File: src/rtl/rf_scoreboard.sv
`default_nettype none
// ============================================================================
// Module      : rf_scoreboard
// Description : Register-file pending-write scoreboard. Tracks outstanding
//               writes per architectural register, detects read-after-write
//               hazards, forwards same-cycle writeback data and throttles
//               issue when a register's pending counter is saturated.
// Revision    : 1.0 - initial release
// ============================================================================
module rf_scoreboard #(
    parameter int RF_DEPTH = 32,
    parameter int PEND_W   = 2,
    localparam int IDX_W   = $clog2(RF_DEPTH)
) (
    input  logic             clk,
    input  logic             rst,
    // issue side
    input  logic             iss_valid,
    input  logic             iss_dst_ready,
    output logic             iss_ready,
    input  logic [IDX_W-1:0] iss_rs1,
    input  logic [IDX_W-1:0] iss_rs2,
    input  logic             iss_rs1_en,
    input  logic             iss_rs2_en,
    input  logic [IDX_W-1:0] iss_rd,
    input  logic             iss_rd_en,
    // writeback side
    input  logic             wb_valid,
    input  logic [IDX_W-1:0] wb_rd,
    // hazard / forwarding
    output logic             fwd_rs1_rf,
    output logic             fwd_rs2_rf,
    output logic             stall_raw,
    // control / status
    input  logic             invalidate,
    output logic             busy,
    output logic             err_underflow
);

    localparam logic [PEND_W-1:0] CNT_MAX = '1;
    localparam logic [PEND_W-1:0] CNT_ONE = PEND_W'(1);

    logic [PEND_W-1:0] cnt_q [RF_DEPTH];
    logic [PEND_W-1:0] cnt_d [RF_DEPTH];
    logic              busy_q;
    logic              busy_d;
    logic              err_q;
    logic              err_d;

    logic [PEND_W-1:0] w_cnt_rs1;
    logic [PEND_W-1:0] w_cnt_rs2;
    logic [PEND_W-1:0] w_cnt_rd;
    logic [PEND_W-1:0] w_cnt_wb;
    logic              w_wb_ev;
    logic              w_hit1;
    logic              w_hit2;
    logic              w_fwd1;
    logic              w_fwd2;
    logic              w_stall_raw;
    logic              w_stall_sat;
    logic              w_ready;
    logic              w_inc;

    assign w_cnt_rs1 = cnt_q[iss_rs1];
    assign w_cnt_rs2 = cnt_q[iss_rs2];
    assign w_cnt_rd  = cnt_q[iss_rd];
    assign w_cnt_wb  = cnt_q[wb_rd];

    // Register 0 is hardwired, so writebacks to it are not events at all.
    assign w_wb_ev = wb_valid && (wb_rd != '0);

    // Hazard, forwarding and readiness: purely combinational, zero latency.
    always_comb begin
        w_hit1      = iss_rs1_en && (iss_rs1 != '0) && (w_cnt_rs1 != '0);
        w_hit2      = iss_rs2_en && (iss_rs2 != '0) && (w_cnt_rs2 != '0);
        // Forward only when the retiring write is the last one outstanding.
        w_fwd1      = w_hit1 && (w_cnt_rs1 == CNT_ONE) && w_wb_ev && (wb_rd == iss_rs1);
        w_fwd2      = w_hit2 && (w_cnt_rs2 == CNT_ONE) && w_wb_ev && (wb_rd == iss_rs2);
        w_stall_raw = iss_valid && ((w_hit1 && !w_fwd1) || (w_hit2 && !w_fwd2));
        // A saturated counter may still accept an issue if a writeback frees a slot.
        w_stall_sat = iss_rd_en && (iss_rd != '0) && (w_cnt_rd == CNT_MAX)
                      && !(w_wb_ev && (wb_rd == iss_rd));
        w_ready     = iss_dst_ready && !w_stall_raw && !w_stall_sat;
        w_inc       = iss_valid && w_ready && iss_rd_en && (iss_rd != '0);
    end

    // Next-state of every pending counter plus the aggregate busy / error flags.
    always_comb begin
        busy_d = 1'b0;
        err_d  = err_q || (w_wb_ev && (w_cnt_wb == '0));
        for (int r = 0; r < RF_DEPTH; r++) begin
            cnt_d[r] = cnt_q[r];
            if (invalidate) begin
                cnt_d[r] = '0;
            end else if (w_inc && (iss_rd == IDX_W'(r))) begin
                // Simultaneous issue and writeback to the same register cancel out.
                if (!(w_wb_ev && (wb_rd == IDX_W'(r)))) begin
                    cnt_d[r] = cnt_q[r] + CNT_ONE;
                end
            end else if (w_wb_ev && (wb_rd == IDX_W'(r)) && (cnt_q[r] != '0)) begin
                cnt_d[r] = cnt_q[r] - CNT_ONE;
            end
        end
        cnt_d[0] = '0;
        for (int r = 1; r < RF_DEPTH; r++) begin
            busy_d = busy_d | (|cnt_d[r]);
        end
    end

    // State registers; synchronous active-low reset dominates everything.
    always_ff @(posedge clk) begin
        if (!rst) begin
            for (int r = 0; r < RF_DEPTH; r++) begin
                cnt_q[r] <= '0;
            end
            busy_q <= 1'b0;
            err_q  <= 1'b0;
        end else begin
            for (int r = 0; r < RF_DEPTH; r++) begin
                cnt_q[r] <= cnt_d[r];
            end
            busy_q <= busy_d;
            err_q  <= err_d;
        end
    end

    assign iss_ready     = w_ready;
    assign fwd_rs1_rf    = w_fwd1;
    assign fwd_rs2_rf    = w_fwd2;
    assign stall_raw     = w_stall_raw;
    assign busy          = busy_q;
    assign err_underflow = err_q;

endmodule
`default_nettype wire
File: config.mk
export PLATFORM = asap7
export DESIGN_NAME = rf_scoreboard
export DESIGN_NICKNAME = d
export VERILOG_FILES = /design/src/rtl/rf_scoreboard.sv
export SDC_FILE = /design/constraint.sdc
export NUM_CORES = 1
export LEC_CHECK = 0
export ABC_AREA = 1
export BUFFER_PORTS_ARGS = -buffer_cell BUFx2_ASAP7_75t_R
export CAP_MARGIN = 20
export CORE_MARGIN = 1.2
export CORE_UTILIZATION = 50
export CORNER = TC
export CTS_CLUSTER_SIZE = 24
export DETAILED_ROUTE_END_ITERATION = 8
export PLACE_DENSITY = 0.71
export SLEW_MARGIN = 20
export SYNTH_ARGS = -nofsm -noshare
export SYNTH_HDL_FRONTEND = slang
export SYNTH_SLANG_ARGS = --single-unit
File: constraint.sdc
# times in ps, capacitances in fF
create_clock -name clk -period 410 [get_ports clk]
set_input_delay 20.5 -clock clk [delete_from_list [all_inputs] [get_ports clk]]
set_output_delay 20.5 -clock clk [all_outputs]
set_load 0.5 [all_outputs]
==> results.json, run 1 <==
{
  "dp.cells": 1714,
  "p_leak_nw": 187,
  "max_freq_mhz": 2130,
  "synthCells": 1359,
  "worst_slew_pin_slew_ps": 171,
  "wl_per_cell_um": 2.44,
  "r2r_cells": 18,
  "switchingPower_uw": 182,
  "grt_usage": 0.138,
  "htreeDepth": 3,
  "fp.dieH_um": 19.3,
  "vias": 12800,
  "tns_ps": -86.6,
  "clock_sinks": 64,
  "dr.pass1.iters": 4,
  "grt_pass1_vias": 11500,
  "reg2reg_from": "cnt_q[27][1]",
  "grt_max_degree": 38,
  "initial_core_util": 0.508,
  "io-pin-count": 35,
  "max-slew-margin-rel": 0.467,
  "pwr-share-seq": 0.341,
  "ys_warn_count": 1,
  "crit_end": "busy",
  "finalInstanceArea_um2": 173,
  "drt_wl_total_um": 4250,
  "cp_data_required_time_ps": 464,
  "rsz0062_at_grt": "true",
  "slew_violations": 0,
  "hold_start": "invalidate",
  "synthesis.nets": 1388,
  "antenna_left": 0,
  "p_clk_frac": 0.364,
  "cts_tree": "built",
  "drv_cap": 0,
  "core.rowCount": 62,
  "finalCritPeriodShare": 1.15,
  "start_kind": "flop",
  "stdcell_count": 1741,
  "p_int_uw": 359,
  "synth-seq-cells": 64,
  "placed_area_um2": 169,
  "layout_commonest_cell": "BUFx3",
  "vdd_drop_max_v": 0.00168,
  "netlist_area_um2": 144,
  "avgViaCountPerCell": 7.37,
  "diodes": 0,
  "synth.distinct_cells": 34,
  "grt_overflow": 0,
  "cts_hold_buf": 0,
  "worst_hold_path_type": "in -> reg",
  "end_kind": "flop",
  "cp-startpoint": "cnt_q[27][1]",
  "ff2ff_setup_slack_ps": -60,
  "worst_clock_skew_ps": 5.61,
  "pre_cts_ws_ps": -67.9,
  "ys_seq_area_frac": 0.130,
  "core_area_um2": 283,
  "die_w_um": 19.3,
  "setup_viol": 5,
  "avgSynthCellArea_um2": 0.106,
  "drcViolationCount": 0,
  "yosys_most_used_dff": "DFFHQNx1",
  "most-common-layout-cells": "BUFx3 (276), NOR2x1 (206), INVx1 (148)",
  "whs_ps": 4.71,
  "violations": "negative setup slack",
  "gp_congestion": 0.651,
  "grt_pass1_wl_um": 6270,
  "cts_root_buf": "BUFx4",
  "fin_ws_ps": -59.6,
  "critical_path_arrival_ps": 524,
  "p_comb_frac": 0.296,
  "nets": 1641,
  "crit_type": "reg -> reg",
  "status": "complete, but fails checks",
  "min_period_ps": 470,
  "portBuffers": 34,
  "drt_iter0_drc": 199,
  "clock_latency_ps": 68,
  "clk_pin_slew_ps": 28,
  "clockBufferDepth": 2,
  "hold_violations": 0,
  "drive_gt1_frac": 0.356,
  "syn_to_final_growth_pct": 20.6,
  "numCtsBuffers": 9,
  "dieArea_um2": 374,
  "critPathMaxFanout": 8,
  "power.density_nw_per_um2": 3120,
  "p_sw_frac": 0.337,
  "place_hpwl_um": 3490,
  "r2r-end": "busy",
  "synthArstFlopShare": 0
}
-- per-stage QoR --
stage	utilization	total power, mW
2_1_floorplan	-	0.300
4_1_cts	0.608	0.537
6_report	0.612	0.541
3_5_place_dp	0.597	0.348
5_1_grt	0.612	0.550
3_3_place_gp	0.597	0.347
-- how the worst min path moves through the flow --
| stage | to | slack [ps] | depth (start not counted) |
|---|---|---|---|
| after global placement | err_underflow | 67 | 2 |
| final | cnt_q[1][1] | 5 | 4 |
| after floorplan | cnt_q[26][0] | 52 | 2 |
| after global routing | cnt_q[1][1] | 4 | 4 |
| after detailed placement | err_underflow | 68 | 2 |
| after CTS | cnt_q[1][1] | 2 | 4 |
-- Yosys cell counts (all sizes together) (26+ instances only) --
library cell | instances | area [um^2]
NOR2 | 207 | 18.2
INV | 173 | 7.76
OAI21 | 145 | 16.9
NAND2 | 141 | 12.8
AOI21 | 106 | 12.4
BUF | 97 | 8.27
AND2 | 87 | 7.61
AND3 | 69 | 6.04
DFFHQN | 64 | 18.7
AO21 | 59 | 5.16
XOR2 | 46 | 7.38
AO22 | 38 | 4.99
NAND3 | 38 | 6.09
OA21 | 26 | 2.65
-- flip-flops by register name (all words and copies together), names as in the netlist --
| name | cells |
|---|---|
| err_underflow | 1 |
| busy | 1 |
| cnt_q | 62 |
-- routing by layer --
layer | global-route usage | routed length, um
M7 | 0 | 0
M6 | 0 | 0
M5 | 0.0228 | 73
M4 | 0.0333 | 646
M3 | 0.290 | 2110
M2 | 0.319 | 1430
-- timing repair --
item / 4_1_cts / 5_1_grt
pin swaps: 1 / 2
cloned: 0 / 1
setup buffers: 3 / 7
resized for setup: 11 / 13
setup endpoints to repair: 6 / 19
-- final cells by class --
type	count	area (um^2)
Fill cell	1523	110
Multi-Input combinational cell	1025	109
Timing Repair Buffer	339	31.0
Sequential cell	64	18.8
Inverter	173	8.02
Tap cell	124	3.62
Clock buffer	13	2.20
Clock inverter	3	0.277
-- power groups by stage --
stage	Clock (mW)	Sequential, mW	Combinational (mW)
4_1_cts	0.197	0.184	0.156
2_1_floorplan	0	0.192	0.108
5_1_grt	0.202	0.184	0.164
6_report	0.197	0.184	0.160
3_5_place_dp	0	0.192	0.156
3_3_place_gp	0	0.192	0.155
-- logic make-up (layout without fill, tap and decap cells) --
logic type | count (synthesis) | in the layout | synth area share
and+or+nand+nor | 578 | 578 | 0.385
xor gates and xnor gates | 49 | 49 | 0.0547
buffers and inverters | 270 | 528 | 0.112
DFF | 64 | 64 | 0.130
AOI/OAI and AO/OA | 398 | 398 | 0.319
-- worst max-delay path, stage by stage (launching register included) --
cell,delay (ps)
DFFHQNx1,79
INVx1,18
AO22x1,28
OAI21x1,13
NAND2x1,18
NOR2x1,19
NOR2x1,16
NOR2x1,14
OAI21x1,24
NOR3x2,39
BUFx3,40
NAND2x1,19
OA21x2,26
NAND2x1,15
NAND2x1,19
NOR2x1,13
NAND2x1,19
NOR3x1,16
AOI21x1,13
No activity file was read; power rests on OpenSTA's default activity.
==> run 2, diff against run 1 <==
Settings changed: PLACE_DENSITY 0.71 to 0.69.
Clock period 410 ps to 545 ps, I/O delays scaled along.
==> run 2 against run 1 <==
Against the previous run:
- the flow now finishes without violations
- setup slack gained 79 ps
- sequential share of layout area grew 1.5 points
- power shrank 26%
- wire length shrank 7.3%
- cell count shrank 14%
- clock skew shrank 0.60 ps
- critical path type unchanged
- largest cell class unchanged
- highest routed layer unchanged
==> results.json, run 2 (synthesis results as in run 1) <==
{
  "status": "completed",
  "worst_clock_skew_ps": 5.01,
  "cts_hold_buf": 0,
  "dieArea_um2": 374,
  "grt_max_degree": 39,
  "clock_latency_ps": 66,
  "fin_util": 0.532,
  "numCtsBuffers": 9,
  "dr.pass1.iters": 4,
  "gp_congestion": 0.626,
  "diodes": 0,
  "avgViaCountPerCell": 7.86,
  "drt_iter0_drc": 169,
  "cp_data_required_time_ps": 595,
  "drive_gt1_frac": 0.219,
  "cts_tree": "built",
  "grt_use_m4": 0.0349,
  "max_freq_mhz": 1900,
  "core.rowCount": 62,
  "nFillCells": 1549,
  "busiest_layer": "M2",
  "die_w_um": 19.3,
  "max-slew-margin-rel": 0.335,
  "crit_type": "reg -> reg",
  "min_period_ps": 526,
  "cp_cell_sequence": "INVx1, AOI21x1, OAI21x1, OAI21x1, NOR2x1, NOR2x1, NOR2x1, OAI21x1, AOI21x1, NOR3x2, BUFx3, NAND2x1, AND2x2, OAI21x1, NAND2x1, NOR2x1, NAND2x1, NOR3x1, AOI21x1",
  "start_kind": "flop",
  "tns_ps": 0,
  "worst_slew_pin_slew_ps": 213,
  "nets": 1400,
  "clk_pin_slew_ps": 25,
  "clock_sinks": 64,
  "drcViolationCount": 0,
  "io-pin-count": 35,
  "regMostFlops": "cnt_q",
  "drt_wl_total_um": 3940,
  "largest_reg_flops": 62,
  "initial_core_util": 0.508,
  "end_kind": "flop",
  "fin_ws_ps": 19.0,
  "p_leak_nw": 143,
  "fp.dieH_um": 19.3,
  "power.density_nw_per_um2": 2660,
  "drv_cap": 0,
  "grt_pass1_vias": 10400,
  "critical_path_arrival_ps": 576,
  "layout_commonest_cell": "NOR2x1",
  "cts_root_buf": "BUFx4",
  "hold_violations": 0,
  "rsz0062_at_grt": "false",
  "power.total_uw": 401,
  "grt_overflow": 0,
  "wl_per_cell_um": 2.63,
  "grt_use_m3": 0.260,
  "most-common-layout-cells": "NOR2x1 (206), INVx1 (163), OAI21x1 (145)",
  "critPathMaxFanout": 11,
  "place_hpwl_um": 3040,
  "grtUsagem2": 0.303,
  "antenna_left": 0,
  "vdd_drop_max_v": 0.00185,
  "max_stage_delay_ps": 71,
  "finalCritPeriodShare": 0.965,
  "slew_violations": 0,
  "cp_slowest_cell": "DFFHQNx1",
  "portBuffers": 34,
  "htreeDepth": 3,
  "pre_cts_ws_ps": 6.94,
  "grt_pass1_wl_um": 5830,
  "vias": 11800,
  "clockBufferDepth": 2,
  "grt_usage": 0.128,
  "setup_viol": 0,
  "syn_to_final_growth_pct": 4.79,
  "worst_hold_path_type": "in -> reg",
  "core_area_um2": 283
}
## run 2: cell count changes in the layout (fill, tap and decap cells not counted), sizes merged
cell  change
INV       -3
BUF     -238
## run 2: timing repair
item	CTS	global route
setup buffers	0	5
endpoints found under the setup margin	0	1
resized for setup	0	2
## run 2: metal layers
layer  part of all wire  routed length (um)
M2                 0.37                1460
M3                 0.48                1880
M4                 0.14                 538
M5                0.016                  62
M6                    0                   0
M7                    0                   0
## run 2: final cells by class
class / count / area [um^2] / share of cell area
clock buffers: 16 / 2.83 / 0.0188
multi-input cells: 1025 / 109 / 0.724
repair buffers: 98 / 8.66 / 0.0576
inverters: 173 / 7.80 / 0.0518
well taps: 124 / 3.62 / 0.0240
flip-flops and latches: 64 / 18.7 / 0.124
## run 2: path summary, 6_finish.rpt
path / depth (start not counted) / from / slack [ps] / to
worst min-delay path: 2 / rst / 39 / cnt_q[7][0]
worst max-delay path: 19 / cnt_q[24][1] / 19 / busy
worst min register to register: 2 / err_underflow / 68 / err_underflow
worst max register to register: 19 / cnt_q[24][1] / 19 / busy
## run 2: worst max-delay path: cells and delay by family, from the launching register on
| family | cells | cell delay, ps |
|---|---|---|
| flops | 1 | 71 |
| simple gates | 10 | 226 |
| buf+inv | 2 | 87 |
| compound gates | 7 | 117 |
## run 2: metrics by stage
stage               instance area, um^2  cells  hold slack (ps)
floorplan                           144   1359             58.3
global placement                    147   1479             67.4
detailed placement                  147   1479             67.5
CTS                                 150   1495             40.0
global route                        150   1500             40.4
finish                              150   1500             38.9
## run 2: power by group
group / internal (mW) / switching [mW] / total [mW] / leakage [nW]
clock network: 0.105 / 0.0581 / 0.163 / 4.04
registers: 0.138 / 0.000258 / 0.139 / 14.0
logic: 0.0301 / 0.0692 / 0.0994 / 125
total: 0.273 / 0.128 / 0.401 / 143
==> run 3, diff against run 2 <==
Settings changed: SETUP_SLACK_MARGIN from default to 20.0.
==> run 3 against run 2 <==
Against the previous run:
- hold slack better by 0.25 ps
- sequential power is essentially flat
- clock skew shrank 0.29 ps
- sequential share of layout area is essentially flat
- design area increased by 0.26%
- global-route usage did not move
- cell count rose by 0.13%
- largest power group unchanged
==> results.json, run 3 (synthesis results as in run 1) <==
{
  "status": "completed",
  "grt_pass1_vias": 10400,
  "gp_congestion": 0.626,
  "cts_root_buf": "BUFx4",
  "drive_gt1_frac": 0.227,
  "p_sw_frac": 0.319,
  "whs_path_depth": 2,
  "drt_iter0_drc": 133,
  "diodes": 0,
  "grt_max_degree": 39,
  "power.density_nw_per_um2": 2660,
  "worst_hold_path_type": "in -> reg",
  "p_comb_frac": 0.249,
  "p_int_uw": 273,
  "htreeDepth": 3,
  "ff2ff_setup_slack_ps": 33,
  "core_area_um2": 283,
  "end_kind": "flop",
  "p_leak_nw": 144,
  "regMostFlops": "cnt_q",
  "vdd_drop_max_v": 0.00186,
  "fin_util": 0.533,
  "rsz0062_at_grt": "false",
  "portBuffers": 34,
  "vias": 11900,
  "p_clk_frac": 0.405,
  "slew_violations": 0,
  "initial_core_util": 0.508,
  "place_hpwl_um": 3040,
  "max-slew-margin-rel": 0.333,
  "placed_area_um2": 147,
  "layout_commonest_cell": "NOR2x1",
  "crit_type": "reg -> reg",
  "cts_hold_buf": 0,
  "dieArea_um2": 374,
  "fp.dieH_um": 19.3,
  "most-common-layout-cells": "NOR2x1 (206), INVx1 (159), OAI21x1 (145)",
  "grt_pass1_wl_um": 5830,
  "critPathMaxFanout": 8,
  "nets": 1402,
  "grt_overflow": 0,
  "finalInstanceArea_um2": 151,
  "nFillCells": 1546,
  "drv_cap": 0,
  "clockBufferDepth": 2,
  "dr.pass1.iters": 4,
  "wl_per_cell_um": 2.64,
  "numCtsBuffers": 9,
  "cts_tree": "built",
  "clock_latency_ps": 66,
  "pwr-share-seq": 0.346,
  "cp_data_required_time_ps": 596,
  "grt_usage": 0.128,
  "r2r_cells": 19,
  "die_w_um": 19.3,
  "clk_pin_slew_ps": 25,
  "whs_ps": 39.2,
  "worst_slew_pin_slew_ps": 214,
  "critical_path_arrival_ps": 562,
  "largest_reg_flops": 62,
  "clock_sinks": 64,
  "max_freq_mhz": 1950,
  "start_kind": "flop",
  "io-pin-count": 35,
  "avgViaCountPerCell": 7.91,
  "core.rowCount": 62,
  "syn_to_final_growth_pct": 5.07,
  "min_period_ps": 512,
  "worst_clock_skew_ps": 4.73,
  "antenna_left": 0,
  "tns_ps": 0,
  "hold_violations": 0,
  "drt_wl_total_um": 3970,
  "drcViolationCount": 0,
  "power.total_uw": 402,
  "setup_viol": 0,
  "switchingPower_uw": 128,
  "finalCritPeriodShare": 0.939
}
[run 3: power groups by stage]
stage	clock network [mW]	registers (mW)	logic, mW
global route	0.168	0.139	0.103
floorplan	0	0.145	0.0810
detailed placement	0	0.145	0.0974
CTS	0.163	0.139	0.0976
global placement	0	0.145	0.0971
finish	0.163	0.139	0.100
[run 3: metal layers]
layer | vias up | global-route usage | wire [um]
M1 | 4441 | - | -
M2 | 6386 | 0.303 | 1450
M3 | 968 | 0.260 | 1890
M4 | 77 | 0.0349 | 554
M5 | 4 | 0.0210 | 71
M6 | 2 | 0 | 0
M7 | - | 0 | 1
[run 3: path summary, 6_finish.rpt]
path / to / start
worst max-delay path: busy / cnt_q[18][0]
worst min-delay path: cnt_q[7][0] / rst
worst max register to register: busy / cnt_q[18][0]
worst min register to register: err_underflow / err_underflow
[run 3: worst max-delay path: stages (launching register included)]
cell	delay (ps)
DFFHQNx2	79
INVx1	35
OAI21x1	16
NOR2x1	14
OAI21x1	15
NAND2x1	19
OAI21x1	13
AOI21x1	15
OAI21x1	13
AOI21x1	35
NOR3x2	41
BUFx3	41
NAND2x1	22
AND2x2	25
OAI21x1	14
NAND2x1	26
NOR2x1	18
NAND2x1	16
NOR3x1	19
AOI21x1	14
[run 3: area by class of cell]
class | instances | area (um^2) | area share
clock buffer | 16 | 2.83 | 0.0187
sequential | 64 | 18.7 | 0.124
tap | 124 | 3.62 | 0.0240
timing repair buffer | 99 | 8.75 | 0.0580
multi-input combinational | 1026 | 109 | 0.723
inverter | 173 | 7.86 | 0.0521
[run 3: stage by stage]
stage	setup slack, ps	cells
final	33.2	1502
after global routing	20.9	1502
after CTS	21.2	1495
after detailed placement	6.94	1479
after global placement	14.6	1479
after floorplan	95.3	1359
[run 3: repair_timing]
action | CTS | global route
endpoints found under the hold margin | 0 | 0
setup endpoints to repair | 0 | 1
gates resized for setup | 0 | 12
setup buffers | 0 | 6
